===== config.mk =====
export PLATFORM = asap7
export DESIGN_NAME = seq_divider_flat
export DESIGN_NICKNAME = d
export VERILOG_FILES = /design/src/rtl/mac_pkg.sv /design/src/rtl/seq_divider_if.sv /design/src/rtl/seq_divider_div_step.sv /design/src/rtl/seq_divider.sv /design/src/flat_wrapper.sv
export SDC_FILE = /design/constraint.sdc
export NUM_CORES = 1
export LEC_CHECK = 0
export ABC_AREA = 0
export BUFFER_PORTS_ARGS = -buffer_cell BUFx3_ASAP7_75t_R
export CORE_MARGIN = 1
export CORE_UTILIZATION = 37
export CORNER = BC
export CTS_CLUSTER_SIZE = 12
export DETAILED_ROUTE_END_ITERATION = 8
export PLACE_DENSITY = 0.62
export SLEW_MARGIN = 20
export SYNTH_ARGS = -nofsm -noshare
export SYNTH_HDL_FRONTEND = slang
export SYNTH_SLANG_ARGS = --single-unit

===== constraint.sdc =====
# times in ps, capacitances in fF
create_clock -name clk -period 220 [get_ports clk]
set_input_delay 44 -clock clk [delete_from_list [all_inputs] [get_ports clk]]
set_output_delay 44 -clock clk [all_outputs]
set_load 1 [all_outputs]

===== src/rtl/mac_pkg.sv =====
// -----------------------------------------------------------------------------
// mac_pkg
// Definitions shared by the MAC-side arithmetic blocks. The sequential divider
// uses three of them:
//   DIV_WIDTH   : default operand/result width
//   div_state_e : divider FSM state encoding (IDLE/CALC/FIX)
//   abs_val     : two's-complement magnitude, used by the signed build
// No ports (package).
// -----------------------------------------------------------------------------
package mac_pkg;

   localparam int DIV_WIDTH = 8;

   typedef enum logic [1:0] {
      ST_IDLE = 2'd0,
      ST_CALC = 2'd1,
      ST_FIX  = 2'd2
   } div_state_e;

   // The result is read as unsigned. The most negative value therefore maps to
   // its true magnitude (e.g. 0x80 -> 128 at 8 bits).
   function automatic logic [DIV_WIDTH-1:0] abs_val(input logic [DIV_WIDTH-1:0] x);
      return x[DIV_WIDTH-1] ? (~x + DIV_WIDTH'(1)) : x;
   endfunction

endpackage


===== src/rtl/seq_divider_if.sv =====
// -----------------------------------------------------------------------------
// seq_divider_if
// Groups the divider's request and result signals into one bundle.
// Handshake: the divider accepts a request on a rising edge where start=1 and
// busy=0. It captures dividend/divisor on that edge. A start seen while busy=1
// is dropped. done pulses for one cycle when a result is written.
// quotient/remainder/div_by_zero/overflow then hold until the next result.
// Signals:
//   start, dividend, divisor            requester -> divider
//   busy, done, quotient, remainder,
//   div_by_zero, overflow               divider -> requester
//   state                               divider FSM state (debug observation)
// Modports: master (requester side), slave (divider side).
// -----------------------------------------------------------------------------
interface seq_divider_if
   import mac_pkg::*;
#(
   parameter int WIDTH = DIV_WIDTH
);
   logic             start;
   logic [WIDTH-1:0] dividend;
   logic [WIDTH-1:0] divisor;
   logic             busy;
   logic             done;
   logic [WIDTH-1:0] quotient;
   logic [WIDTH-1:0] remainder;
   logic             div_by_zero;
   logic             overflow;
   logic [1:0]       state;

   modport master (
      output start, dividend, divisor,
      input  busy, done, quotient, remainder, div_by_zero, overflow, state
   );

   modport slave (
      input  start, dividend, divisor,
      output busy, done, quotient, remainder, div_by_zero, overflow, state
   );

endinterface


===== src/rtl/seq_divider_div_step.sv =====
// -----------------------------------------------------------------------------
// div_step
// Combinational logic for one restoring-division iteration. The block shifts
// the partial remainder left and brings in the next dividend bit. It then
// subtracts the divisor if the shifted value is large enough.
// Ports:
//   p_i     [WIDTH:0]   partial remainder before the step
//   d_i     [WIDTH-1:0] divisor magnitude
//   bit_i               next dividend bit (MSB first)
//   p_o     [WIDTH:0]   partial remainder after the step
//   q_bit_o             quotient bit produced by this step
// -----------------------------------------------------------------------------
module div_step
   import mac_pkg::*;
#(
   parameter int WIDTH = DIV_WIDTH
) (
   input  logic [WIDTH:0]   p_i,
   input  logic [WIDTH-1:0] d_i,
   input  logic             bit_i,
   output logic [WIDTH:0]   p_o,
   output logic             q_bit_o
);

   // The shift goes into a one-bit-wider value so that no bit is lost.
   // Because P < D holds between steps, the wider value always fits back
   // into WIDTH+1 bits.
   logic [WIDTH+1:0] shifted;
   logic [WIDTH+1:0] diff;
   logic             ge;

   assign shifted = {p_i, bit_i};
   assign ge      = (shifted >= {2'b00, d_i});
   assign diff    = shifted - {2'b00, d_i};

   assign q_bit_o = ge;
   assign p_o     = ge ? (WIDTH+1)'(diff) : (WIDTH+1)'(shifted);

endmodule


===== src/rtl/seq_divider.sv =====
// -----------------------------------------------------------------------------
// seq_divider
// Iterative restoring divider that produces one quotient bit per clock.
// A start accepted in IDLE loads the operand magnitudes. CALC then runs WIDTH
// iterations, and FIX writes the result and pulses done. A zero divisor skips
// CALC and goes straight to FIX, so done follows one edge after acceptance.
// Otherwise done follows WIDTH+1 edges after acceptance.
// Build option: define SEQ_DIV_SIGNED_EN for two's-complement operands.
// The core still divides magnitudes. The quotient is truncated toward zero,
// and the remainder takes the dividend's sign. MIN/-1 raises overflow.
// Without the macro, operands are unsigned and overflow stays 0.
// Ports:
//   clk     rising-edge clock
//   rst_n   synchronous active-low reset (aborts any operation, clears outputs)
//   bus     seq_divider_if.slave: start/dividend/divisor in;
//           busy/done/quotient/remainder/div_by_zero/overflow/state out
// -----------------------------------------------------------------------------
module seq_divider
   import mac_pkg::*;
#(
   parameter int WIDTH = DIV_WIDTH
) (
   input  logic            clk,
   input  logic            rst_n,
   seq_divider_if.slave    bus
);

   localparam int CNT_W = (WIDTH > 1) ? $clog2(WIDTH) : 1;

   localparam logic [1:0] S_IDLE = 2'(ST_IDLE);
   localparam logic [1:0] S_CALC = 2'(ST_CALC);
   localparam logic [1:0] S_FIX  = 2'(ST_FIX);

   logic [1:0]       state_q, state_d;
   logic [CNT_W-1:0] cnt_q,   cnt_d;
   logic [WIDTH:0]   p_q,     p_d;     // partial remainder
   logic [WIDTH-1:0] a_q,     a_d;     // dividend bits shift out, quotient bits shift in
   logic [WIDTH-1:0] d_q,     d_d;     // divisor magnitude
   logic [WIDTH-1:0] dvd_q,   dvd_d;   // raw dividend (remainder on divide-by-zero, sign)
   logic             zero_q,  zero_d;  // current operation is a divide-by-zero
`ifdef SEQ_DIV_SIGNED_EN
   logic [WIDTH-1:0] dvs_q,   dvs_d;   // raw divisor, kept for sign and MIN/-1
`endif

   logic [WIDTH-1:0] quo_q,   quo_d;
   logic [WIDTH-1:0] rem_q,   rem_d;
   logic             done_q,  done_d;
   logic             dbz_q,   dbz_d;
   logic             ovf_q,   ovf_d;

   logic [WIDTH:0]   step_p;
   logic             step_q;

   div_step #(.WIDTH(WIDTH)) u_step (
      .p_i     (p_q),
      .d_i     (d_q),
      .bit_i   (a_q[WIDTH-1]),
      .p_o     (step_p),
      .q_bit_o (step_q)
   );

   always_comb begin
      state_d = state_q;
      cnt_d   = cnt_q;
      p_d     = p_q;
      a_d     = a_q;
      d_d     = d_q;
      dvd_d   = dvd_q;
      zero_d  = zero_q;
`ifdef SEQ_DIV_SIGNED_EN
      dvs_d   = dvs_q;
`endif
      quo_d   = quo_q;
      rem_d   = rem_q;
      done_d  = 1'b0;
      dbz_d   = dbz_q;
      ovf_d   = ovf_q;

      case (state_q)
         S_IDLE: begin
            if (bus.start) begin
               dvd_d = bus.dividend;
`ifdef SEQ_DIV_SIGNED_EN
               dvs_d = bus.divisor;
`endif
               if (bus.divisor == '0) begin
                  zero_d  = 1'b1;
                  state_d = S_FIX;
               end else begin
                  zero_d  = 1'b0;
                  p_d     = '0;
                  cnt_d   = CNT_W'(WIDTH - 1);
                  state_d = S_CALC;
`ifdef SEQ_DIV_SIGNED_EN
                  // abs_val is DIV_WIDTH wide; the signed build assumes WIDTH == DIV_WIDTH.
                  a_d = WIDTH'(abs_val(DIV_WIDTH'(bus.dividend)));
                  d_d = WIDTH'(abs_val(DIV_WIDTH'(bus.divisor)));
`else
                  a_d = bus.dividend;
                  d_d = bus.divisor;
`endif
               end
            end
         end

         S_CALC: begin
            p_d = step_p;
            a_d = {a_q[WIDTH-2:0], step_q};
            if (cnt_q == '0) state_d = S_FIX;
            else             cnt_d   = cnt_q - CNT_W'(1);
         end

         S_FIX: begin
            done_d  = 1'b1;
            state_d = S_IDLE;
            if (zero_q) begin
               quo_d = '1;
               rem_d = dvd_q;
               dbz_d = 1'b1;
               ovf_d = 1'b0;
            end else begin
               dbz_d = 1'b0;
`ifdef SEQ_DIV_SIGNED_EN
               // MIN/-1 needs no special result: magnitude 2^(W-1) with a
               // positive sign already reads back as MIN. Only the flag is extra.
               quo_d = (dvd_q[WIDTH-1] ^ dvs_q[WIDTH-1]) ? (~a_q + WIDTH'(1)) : a_q;
               rem_d = dvd_q[WIDTH-1] ? (~p_q[WIDTH-1:0] + WIDTH'(1)) : p_q[WIDTH-1:0];
               ovf_d = (dvd_q == {1'b1, {(WIDTH-1){1'b0}}}) && (dvs_q == '1);
`else
               quo_d = a_q;
               rem_d = p_q[WIDTH-1:0];
               ovf_d = 1'b0;
`endif
            end
         end

         default: state_d = S_IDLE;
      endcase
   end

   always_ff @(posedge clk) begin
      if (!rst_n) begin
         state_q <= S_IDLE;
         cnt_q   <= '0;
         p_q     <= '0;
         a_q     <= '0;
         d_q     <= '0;
         dvd_q   <= '0;
         zero_q  <= 1'b0;
`ifdef SEQ_DIV_SIGNED_EN
         dvs_q   <= '0;
`endif
         quo_q   <= '0;
         rem_q   <= '0;
         done_q  <= 1'b0;
         dbz_q   <= 1'b0;
         ovf_q   <= 1'b0;
      end else begin
         state_q <= state_d;
         cnt_q   <= cnt_d;
         p_q     <= p_d;
         a_q     <= a_d;
         d_q     <= d_d;
         dvd_q   <= dvd_d;
         zero_q  <= zero_d;
`ifdef SEQ_DIV_SIGNED_EN
         dvs_q   <= dvs_d;
`endif
         quo_q   <= quo_d;
         rem_q   <= rem_d;
         done_q  <= done_d;
         dbz_q   <= dbz_d;
         ovf_q   <= ovf_d;
      end
   end

   assign bus.busy        = (state_q != S_IDLE);
   assign bus.done        = done_q;
   assign bus.quotient    = quo_q;
   assign bus.remainder   = rem_q;
   assign bus.div_by_zero = dbz_q;
   assign bus.overflow    = ovf_q;
   assign bus.state       = state_q;

endmodule

===== src/flat_wrapper.sv =====
// flat-port wrapper written by rule: the top's interface ports become plain ports
module seq_divider_flat import mac_pkg::*;
#(
   parameter int WIDTH = DIV_WIDTH
)
  (clk, rst_n, bus_start, bus_dividend, bus_divisor, bus_busy, bus_done, bus_quotient, bus_remainder, bus_div_by_zero, bus_overflow, bus_state);
  seq_divider_if #(.WIDTH(WIDTH)) bus_i ();
  input  logic clk;
  input  logic rst_n;
  input wire logic [$bits(bus_i.start)-1:0] bus_start;
  input wire logic [$bits(bus_i.dividend)-1:0] bus_dividend;
  input wire logic [$bits(bus_i.divisor)-1:0] bus_divisor;
  output wire logic [$bits(bus_i.busy)-1:0] bus_busy;
  output wire logic [$bits(bus_i.done)-1:0] bus_done;
  output wire logic [$bits(bus_i.quotient)-1:0] bus_quotient;
  output wire logic [$bits(bus_i.remainder)-1:0] bus_remainder;
  output wire logic [$bits(bus_i.div_by_zero)-1:0] bus_div_by_zero;
  output wire logic [$bits(bus_i.overflow)-1:0] bus_overflow;
  output wire logic [$bits(bus_i.state)-1:0] bus_state;
  assign bus_i.start = bus_start;
  assign bus_i.dividend = bus_dividend;
  assign bus_i.divisor = bus_divisor;
  assign bus_busy = bus_i.busy;
  assign bus_done = bus_i.done;
  assign bus_quotient = bus_i.quotient;
  assign bus_remainder = bus_i.remainder;
  assign bus_div_by_zero = bus_i.div_by_zero;
  assign bus_overflow = bus_i.overflow;
  assign bus_state = bus_i.state;
  seq_divider #(.WIDTH(WIDTH)) u_core (.clk(clk), .rst_n(rst_n), .bus(bus_i));
endmodule

==> results of run 1 <==
repair_timing:
item	CTS	global route
gates cloned	1	0
pin swaps	0	2
setup buffers	0	9
gates resized for setup	3	1
setup endpoints to repair	10	11
per-layer routing:
| layer | up-vias | GRT usage, % | routed length, µm |
|---|---|---|---|
| M1 | 1370 | - | - |
| M2 | 1899 | 16.6 | 406 |
| M3 | 157 | 13.5 | 447 |
| M4 | 35 | 2.06 | 72 |
| M5 | 0 | 2.52 | 31 |
| M6 | 0 | 0 | 0 |
| M7 | - | 0 | 0 |
path summary, 6_finish.rpt:
check / from / end / slack, ps / cells after the start
worst max register to register: u_core.d_q[0]$_SDFFE_PN0P_ / u_core.p_q[7]$_SDFFE_PN0P_ / -10 / 10
worst min-delay path: bus_dividend[1] / u_core.dvd_q[1]$_SDFFE_PN0P_ / 17 / 2
worst max-delay path: u_core.d_q[0]$_SDFFE_PN0P_ / u_core.p_q[7]$_SDFFE_PN0P_ / -10 / 10
worst min register to register: u_core.cnt_q[2]$_SDFFE_PN0P_ / u_core.cnt_q[2]$_SDFFE_PN0P_ / 47 / 2
sequential cells by signal, indices dropped and copies added, names as in the netlist, 2 cells and up:
name                  count
u_core.bus.state          2
u_core.bus.remainder      8
u_core.a_q                8
u_core.dvd_q              8
u_core.cnt_q              3
u_core.d_q                8
u_core.p_q                9
u_core.bus.quotient       8
area by class of cell:
type | count | area [µm²] | area share [%]
Clock buffer | 11 | 1.27 | 2.33
Tap cell | 80 | 2.33 | 4.28
Tie cell | 1 | 0.0437 | 0.0803
Clock inverter | 5 | 0.452 | 0.829
Sequential cell | 57 | 16.6 | 30.5
Inverter | 45 | 2.01 | 3.69
Timing Repair Buffer | 75 | 6.55 | 12.0
Multi-Input combinational cell | 235 | 25.2 | 46.3
critical path: stages, from the launching register on:
cell and delay [ps]:
DFFHQNx1 41, INVx2 10, AND2x4 15, FAx1 17, OR2x2 22, AO221x1 23
AND3x4 21, OR3x2 29, BUFx2 20, AND2x2 15, AO21x1 14
kinds of logic (layout without fill, tap and decap cells):
group	Yosys count	in the layout	share of synthesized area, %
other cells	1	1	0.0959
flops	57	57	36.4
buf+inv	71	136	8.82
simple gates	104	105	21.1
fa+ha+maj	1	1	0.448
compound gates	115	115	28.0
xor+xnor	14	14	5.02
placed cells by master (no fill, tap or decap), types with 2 or more instances in the layout:
master and n:
DFFHQNx1 56, AO32x1 7, OR3x1 6, AND2x2 17
NAND2x1 37, NOR2x1 13, INVx3 2, AND3x1 14
AO22x1 8, INVx5 3, BUFx3 74, AO31x2 2
OAI21x1 4, INVx2 3, XNOR2x2 9, AO221x1 5
OA211x2 35, BUFx4 9, XNOR2x1 3, OR2x2 3
AOI21x1 2, AND4x2 2, AO21x1 46, INVx1 42
OR4x1 2, XOR2x2 2, AND4x1 4
stage by stage:
stage | hold slack, ps | instances | setup TNS [ps]
CTS | 15.3 | 500 | -42.2
detailed placement | 46.0 | 483 | -111
floorplan | 44.0 | 363 | -181
global placement | 44.8 | 483 | -89.7
finish | 16.6 | 509 | -69.1
global route | 14.3 | 509 | -143
power groups by stage:
| stage | Sequential (mW) | Combinational (mW) | Clock [mW] |
|---|---|---|---|
| 6_report | 0.484 | 0.527 | 0.325 |
| 5_1_grt | 0.486 | 0.549 | 0.339 |
| 4_1_cts | 0.485 | 0.485 | 0.327 |
| 3_5_place_dp | 0.498 | 0.473 | 0 |
| 3_3_place_gp | 0.498 | 0.471 | 0 |
| 2_1_floorplan | 0.495 | 0.402 | 0 |
==> flow_summary.toml, run 1 <==
[clocking]
clkTransAtPathRegs_ps = 17
cts_num_sinks = 57
cts-root-buf = "BUFx4"
cts_max_level = 3
clock_path_buffers = 2
cts_tree = "built"
cts_buffers = 9
hold_buffers = 0
insertion_delay_ps = 46

[synthesis]
syn_area_per_cell_um2 = 0.126
synth_top_flop_cell = "DFFHQNx1"
ys_top_cells_by_area = "DFFHQNx1, OA211x2, AO21x1"
ys_seq_area_share_pct = 36.4
synth.distinct_cells = 36
synth_top_cell_by_area = "DFFHQNx1"
synthCells = 363
synth_most_common_cell = "DFFHQNx1"
syn-num-nets = 383
ys_ff_latch = 57
synth_commonest_cells = "DFFHQNx1, AO21x1, INVx1"
synth_warnings = 1
ys_async_sr_fraction_pct = 0
netlist_area_um2 = 45.6
synth_top_cell_area_share_pct = 36.4

[routing]
drcViolationCount = 0
vias_per_cell = 6.80
ant_nets = 0
wirelength_um = 957
wl_per_cell_um = 1.88
drt_first_pass_iters = 4
drtIter0Drc = 84
vias = 3461

[finish]
finalInstanceArea_um2 = 54.5
antennaDiodeCount = 0
drive_above_1_share_pct = 40.6
final_util_pct = 45.6
syn_to_final_growth_pct = 19.5
finalNetCount = 444
final.fill_count = 623

[floorplanning]
die_h_um = 13.1
initial_core_util_pct = 38.1
die_x_um = 13.1
pin_count = 41
std_cell_rows = 40
coreArea_um2 = 120
dieArea_um2 = 172

[critical_path]
cp_max_fo = 5
required_ps = 263
startpoint_type = "register"
crit_arrival_ps = 274
critPathCaptureType = "register"
crit_type = "reg -> reg"

[pwr]
ir_worst_vdd_v = 0.00596
combPwrFrac_pct = 39.5
swShare_pct = 33.4
p_switching_uw = 446
power-per-cell-area_mw_per_mm2 = 24500
p_seq_share_pct = 36.2
p_leak_nw = 36.6
clkPwrFrac_pct = 24.3
p_total_mw = 1.34
p_int_uw = 889

[global_route]
gr-total-overflow = 0
grt_pass1_wl_mm = 1.52
grt_pass1_vias = 3206
globalRouteTotalUtil_pct = 7.07
grt_max_degree = 35

[timing]
tightest_slew_ps = 91.7
drv_slew = 0
relSlewSlack_pct = 71.4
period_share_pct = 105
fin_ws_ps = -10.4
rsz0062_at_grt = "true"
fmax_mhz = 4340
setup_violations = 9
report.final.hold_viol_count = 0
finalClockSkew_ps = 3.18
min_period_ps = 230

[place]
hpwl_um = 705
placed_cell_area_um2 = 51.7
place_congestion = 0.555
dp_slack_ps = -18.7
port_buffers = 39

[worst_hold_path]
min_path_type = "in -> reg"

[job]
maxCapViolations = 0

[run_status]
violations = "setup timing"
status = "finished, violations left"
Note: power is estimated with default switching activity, not from simulation.
==> run 2: changes to the inputs <==
CORE_ASPECT_RATIO = 1.25   (was not set)
==> flow_summary.toml, run 2 (synthesis gave the netlist of run 1 again) <==
[run_status]
status = "finished, violations left"
violations = "setup timing"

[timing]
fin_setup_tns_ps = -34.2
min_period_ps = 228
fmax_mhz = 4380
finalClockSkew_ps = 2.52
tightest_slew_ps = 92.5
finalHoldWorstSlack_ps = 17.2
fin_ws_ps = -8.38
relSlewSlack_pct = 71.1
period_share_pct = 104
drv_slew = 0
rsz0062_at_grt = "true"
setup_violations = 7
report.final.hold_viol_count = 0

[floorplanning]
initial_core_util_pct = 38.0
die_h_um = 14.4
pin_count = 41
die_x_um = 11.9
coreArea_um2 = 120
std_cell_rows = 45
dieArea_um2 = 172

[worst_hold_path]
whs_endpoint = "u_core.d_q[0]$_SDFFE_PN0P_"
hold_depth = 2
min_from = "bus_divisor[0]"
min_path_type = "in -> reg"

[pwr]
power-per-cell-area_mw_per_mm2 = 26100
p_leak_nw = 37.2
ir_worst_vdd_v = 0.00760

[critical_path]
required_ps = 264
r2r_slack_ps = -8
cpMaxStageDelayCell = "DFFHQNx1"
startpoint_type = "register"
cp_max_fo = 5
path_buf_inv = 2
crit_arrival_ps = 272
cp_cell_sequence = "INVx2 > AND2x4 > FAx1 > OR2x2 > AO221x1 > AND3x4 > BUFx6f > NOR3x2 > OR3x1 > AO32x1"
critical_path.top_delay_family = "simple AND/OR/NAND/NOR gates"
r2r-start = "u_core.d_q[0]$_SDFFE_PN0P_"
critPathCaptureType = "register"
reg2reg_to = "u_core.p_q[0]$_SDFFE_PN0P_"
crit_type = "reg -> reg"
slowest_delay_ps = 42
reg2regPathDepth = 10

[routing]
wl_m2_um = 381
wl_per_cell_um = 1.85
vias = 3393
ant_nets = 0
vias_per_cell = 6.59
wl_m4_um = 68
drt_first_pass_iters = 4
drcViolationCount = 0
wirelength_um = 955
wl_m3_um = 472
top_layer_used = "M5"
drtIter0Drc = 124

[job]
maxCapViolations = 0

[global_route]
grt_max_degree = 40
grt_pass1_vias = 3141
grt_pass1_wl_mm = 1.53
globalRouteTotalUtil_pct = 7.04
gr-total-overflow = 0

[finish]
final.fill_count = 636
antennaDiodeCount = 0
finalNetCount = 440
largest_reg_flops = 9
final_util_pct = 46.1
mostFrequentLayoutCell = "BUFx3"
top_register = "u_core.p_q"
finalInstanceArea_um2 = 55.3
drive_above_1_share_pct = 39.8
layout_common_cells = "BUFx3, DFFHQNx1, AO21x1"
syn_to_final_growth_pct = 21.3

[place]
hpwl_um = 704
place_congestion = 0.549
port_buffers = 39
placed_cell_area_um2 = 52.0

[clocking]
cts_buffers = 9
hold_buffers = 0
cts_num_sinks = 57
clkTransAtPathRegs_ps = 15
clock_path_buffers = 2
cts-root-buf = "BUFx4"
cts_tree = "built"
cts_max_level = 3
insertion_delay_ps = 46
[run 2: changes by cell type in the layout (fill, tap and decap cells not counted)]
cell / before / now
BUFx3: 74 / 69
INVx5: 3 / 0
BUFx24: 0 / 2
BUFx4f: 1 / 3
BUFx2: 1 / 0
BUFx6f: 0 / 1
INVx3: 2 / 1
NAND2x1: 37 / 38
NAND2x2: 1 / 0
NOR3x1: 1 / 0
NOR3x2: 1 / 2
OR3x1: 6 / 7
[run 2: what timing repair did]
action                                 4_1_cts  5_1_grt
endpoints found under the hold margin        0        0
pin swaps                                    2        4
setup endpoints to repair                   10       11
gates cloned                                 2        0
resized for setup                            6        0
setup buffers                                2        2
[run 2: area by class of cell]
class,instances,area [µm²],area share (%)
clock buffers,15,2.38,4.30
clock inverters,1,0.0729,0.132
inverters,45,2.01,3.64
multi-input cells,236,25.4,45.9
flip-flops and latches,57,16.6,30.1
well taps,90,2.62,4.74
tie cells,1,0.0437,0.0791
repair buffers,70,6.18,11.2
[run 2: worst max-delay path by stage]
stage,start,to,slack (ps),depth (start not counted)
floorplan,u_core.d_q[0]$_SDFFE_PN0P_,u_core.p_q[1]$_SDFFE_PN0P_,-28,10
global placement,u_core.d_q[0]$_SDFFE_PN0P_,u_core.p_q[1]$_SDFFE_PN0P_,-16,9
detailed placement,u_core.d_q[0]$_SDFFE_PN0P_,u_core.p_q[1]$_SDFFE_PN0P_,-20,9
CTS,u_core.d_q[0]$_SDFFE_PN0P_,u_core.p_q[0]$_SDFFE_PN0P_,-8,10
global route,u_core.d_q[0]$_SDFFE_PN0P_,u_core.p_q[0]$_SDFFE_PN0P_,-14,10
finish,u_core.d_q[0]$_SDFFE_PN0P_,u_core.p_q[0]$_SDFFE_PN0P_,-8,10
[run 2: per-stage QoR]
step | instances | power [mW] | worst slack, ps
finish | 515 | 1.44 | -8.38
global route | 515 | 1.48 | -13.7
CTS | 513 | 1.44 | -7.54
detailed placement | 493 | 0.972 | -19.7
global placement | 493 | 0.970 | -15.6
floorplan | 363 | 0.897 | -27.7
[run 2: metal layers]
metal / vias up / track usage, %
M1: 1361 / -
M2: 1841 / 16.2
M3: 162 / 13.5
M4: 29 / 1.82
M5: 0 / 2.83
M6: 0 / 0
M7: - / 0
[run 2: where the power goes]
| part | internal (mW) | total (mW) | switching, mW |
|---|---|---|---|
| Sequential | 0.452 | 0.488 | 0.0362 |
| Clock | 0.283 | 0.442 | 0.159 |
| Combinational | 0.273 | 0.513 | 0.241 |
==> run 3: changes to the inputs <==
PLACE_DENSITY = 0.66   (was 0.62)
SYNTH_HIERARCHICAL = 1   (was not set)
SYNTH_MINIMUM_KEEP_SIZE = 0   (was not set)
==> flow_summary.toml, run 3 <==
[run_status]
status = "finished, violations left"
violations = "setup timing"

[critical_path]
required_ps = 258
cpMaxStageDelayCell = "DFFHQNx1"
cp-startpoint = "u_core/a_q[7]$_SDFFE_PN0P_"
reg2regPathDepth = 12
r2r-start = "u_core/a_q[7]$_SDFFE_PN0P_"
startpoint_type = "register"
cp_cell_sequence = "INVx2 > INVx2 > AND2x4 > FAx1 > MAJx2 > MAJx2 > AOI221x1 > BUFx6f > NAND2x2 > AND2x4 > XNOR2x1 > OA211x2"
endpoint = "u_core/p_q[0]$_SDFFE_PN0P_"
crit_type = "reg -> reg"
cp_max_fo = 5
critical_path.top_delay_family = "adder cells"
r2r_slack_ps = -17
crit_cells = 12
path_buf_inv = 3
reg2reg_to = "u_core/p_q[0]$_SDFFE_PN0P_"
critPathCaptureType = "register"
slowest_delay_ps = 38
crit_arrival_ps = 275

[finish]
antennaDiodeCount = 0
largest_reg_flops = 9
syn_to_final_growth_pct = 20.1
top_register = "u_core/p_q"
layout_common_cells = "BUFx3, INVx1, AO21x1"
mostFrequentLayoutCell = "BUFx3"
finalInstanceArea_um2 = 56.6
finalNetCount = 471
drive_above_1_share_pct = 43.2
instances_no_fill = 548

[synthesis]
synth_xor_area_share_pct = 6.25
synth_most_common_cell = "INVx1"
synth_compound_area_share_pct = 25.1
synthAdderAreaFrac_pct = 2.38
synth_top_flop_cell = "DFFHQNx1"
netlist_area_um2 = 47.1
synth_warnings = 34
syn_area_per_cell_um2 = 0.122
synth.distinct_cells = 38
synthSimpleGateAreaFrac_pct = 20.7
synth_top_cell_area_share_pct = 35.3
synth_commonest_cells = "INVx1, AO21x1, DFFHQNx1"
synth_comb_area_leader = "compound AO/OA/AOI/OAI gates"
ys_top_cells_by_area = "DFFHQNx1, AO21x1, OA211x2"
ys_ff_latch = 57
synthCells = 385
syn-num-nets = 405
synth_top_cell_by_area = "DFFHQNx1"
ys_async_sr_fraction_pct = 0
ys_seq_area_share_pct = 35.3

[timing]
rsz0062_at_grt = "true"
finalClockSkew_ps = 2.51
fin_ws_ps = -17.0
min_period_ps = 237
finalHoldWorstSlack_ps = 17.1
tightest_slew_ps = 87.7
period_share_pct = 108
report.final.hold_viol_count = 0
setup_violations = 10
relSlewSlack_pct = 72.6
drv_slew = 0
fmax_mhz = 4220

[pwr]
p_total_mw = 1.24
power-per-cell-area_mw_per_mm2 = 22000
p_leak_nw = 39.8
ir_worst_vdd_v = 0.00440

[place]
hpwl_um = 715
placed_cell_area_um2 = 54.3
place_congestion = 0.530
placed_cells = 525
dp_slack_ps = -25.7
port_buffers = 39

[global_route]
grt_pass1_wl_mm = 1.51
grt_pass1_vias = 3185
globalRouteTotalUtil_pct = 6.68
gr-total-overflow = 0
grt_max_degree = 50

[clocking]
clock_path_buffers = 2
cts_buffers = 9
cts_tree = "built"
clkTransAtPathRegs_ps = 16
cts_max_level = 3
cts-root-buf = "BUFx4"
insertion_delay_ps = 46
cts_num_sinks = 57

[routing]
ant_nets = 0
wl_m4_um = 47
wl_m3_um = 484
wl_per_cell_um = 1.73
drcViolationCount = 0
vias = 3439
vias_per_cell = 6.28
drtIter0Drc = 107
drt_first_pass_iters = 4
wl_m2_um = 380
wirelength_um = 947

[floorplanning]
std_cell_rows = 46
dieArea_um2 = 177
coreArea_um2 = 125
die_h_um = 14.6
die_x_um = 12.1
initial_core_util_pct = 37.8
pin_count = 41

[worst_hold_path]
min_path_type = "in -> reg"

[job]
maxCapViolations = 0
==> run 3: cell types whose count changed after synthesis, sizes merged, moves of 8 or more <==
cell   previous run  this run
AND3             15        32
AO22              8         0
INV              45        59
NAND2            38        16
AO21             46        58
==> run 3: area by class of cell <==
| type | instances | area, µm² |
|---|---|---|
| clock buffer | 12 | 1.30 |
| inverter | 59 | 2.61 |
| multi-input combinational | 242 | 25.7 |
| clock inverter | 4 | 0.321 |
| sequential | 57 | 16.6 |
| timing repair buffer | 81 | 7.29 |
| tie | 1 | 0.0437 |
| fill | 651 | 68.1 |
| tap | 92 | 2.68 |
==> run 3: cells by family after synthesis <==
group / after synthesis
flops: 57
fa+ha+maj: 8
xor+xnor: 18
buf+inv: 85
other cells: 1
simple gates: 103
compound gates: 113
==> run 3: power by group <==
group	total, mW	internal [mW]	switching [mW]
clock network	0.307	0.150	0.157
logic	0.478	0.265	0.213
registers	0.460	0.442	0.0183
total	1.24	0.857	0.388
==> run 3: worst min-delay path by stage <==
stage                                         from                             endpoint  cells past startpoint
2_1_floorplan           u_core/a_q[0]$_SDFFE_PN0P_           u_core/a_q[0]$_SDFFE_PN0P_                      3
3_3_place_gp   u_core/bus.quotient[3]$_SDFFE_PN0P_  u_core/bus.quotient[3]$_SDFFE_PN0P_                      3
3_5_place_dp   u_core/bus.quotient[1]$_SDFFE_PN0P_  u_core/bus.quotient[1]$_SDFFE_PN0P_                      3
4_1_cts                            bus_dividend[1]         u_core/dvd_q[1]$_SDFFE_PN0P_                      2
5_1_grt                            bus_dividend[1]         u_core/dvd_q[1]$_SDFFE_PN0P_                      2
6_report                           bus_dividend[1]         u_core/dvd_q[1]$_SDFFE_PN0P_                      2
==> run 3: layer usage <==
| layer | global-route usage [%] | part of all wire [%] | up-vias |
|---|---|---|---|
| M5 | 2.43 | 3.5 | 0 |
| M3 | 13.6 | 51 | 132 |
| M6 | 0 | 0 | 0 |
| M7 | 0 | 0 | - |
| M1 | - | - | 1429 |
| M2 | 14.4 | 40 | 1841 |
| M4 | 2.07 | 5.0 | 37 |
==> run 3: what timing repair did <==
| item | in CTS | in global routing |
|---|---|---|
| setup buffers | 3 | 4 |
| endpoints found under the setup margin | 10 | 11 |
| gates resized for setup | 0 | 2 |
| hold buffers | 0 | 0 |
| pin swaps | 7 | 4 |
==> run 3: per-stage QoR <==
step,TNS (ps),util (%)
floorplan,-359,-
global placement,-166,43.6
detailed placement,-186,43.6
CTS,-98.7,45.1
global route,-190,45.4
finish,-128,45.4
==> run 3: worst reg2reg max path: stages, from the launching register on <==
cell and delay (ps):
DFFHQNx1 38, INVx2 9, INVx2 6, AND2x4 14
FAx1 18, MAJx2 24, MAJx2 19, AOI221x1 17
BUFx6f 21, NAND2x2 13, AND2x4 17, XNOR2x1 15
OA211x2 19
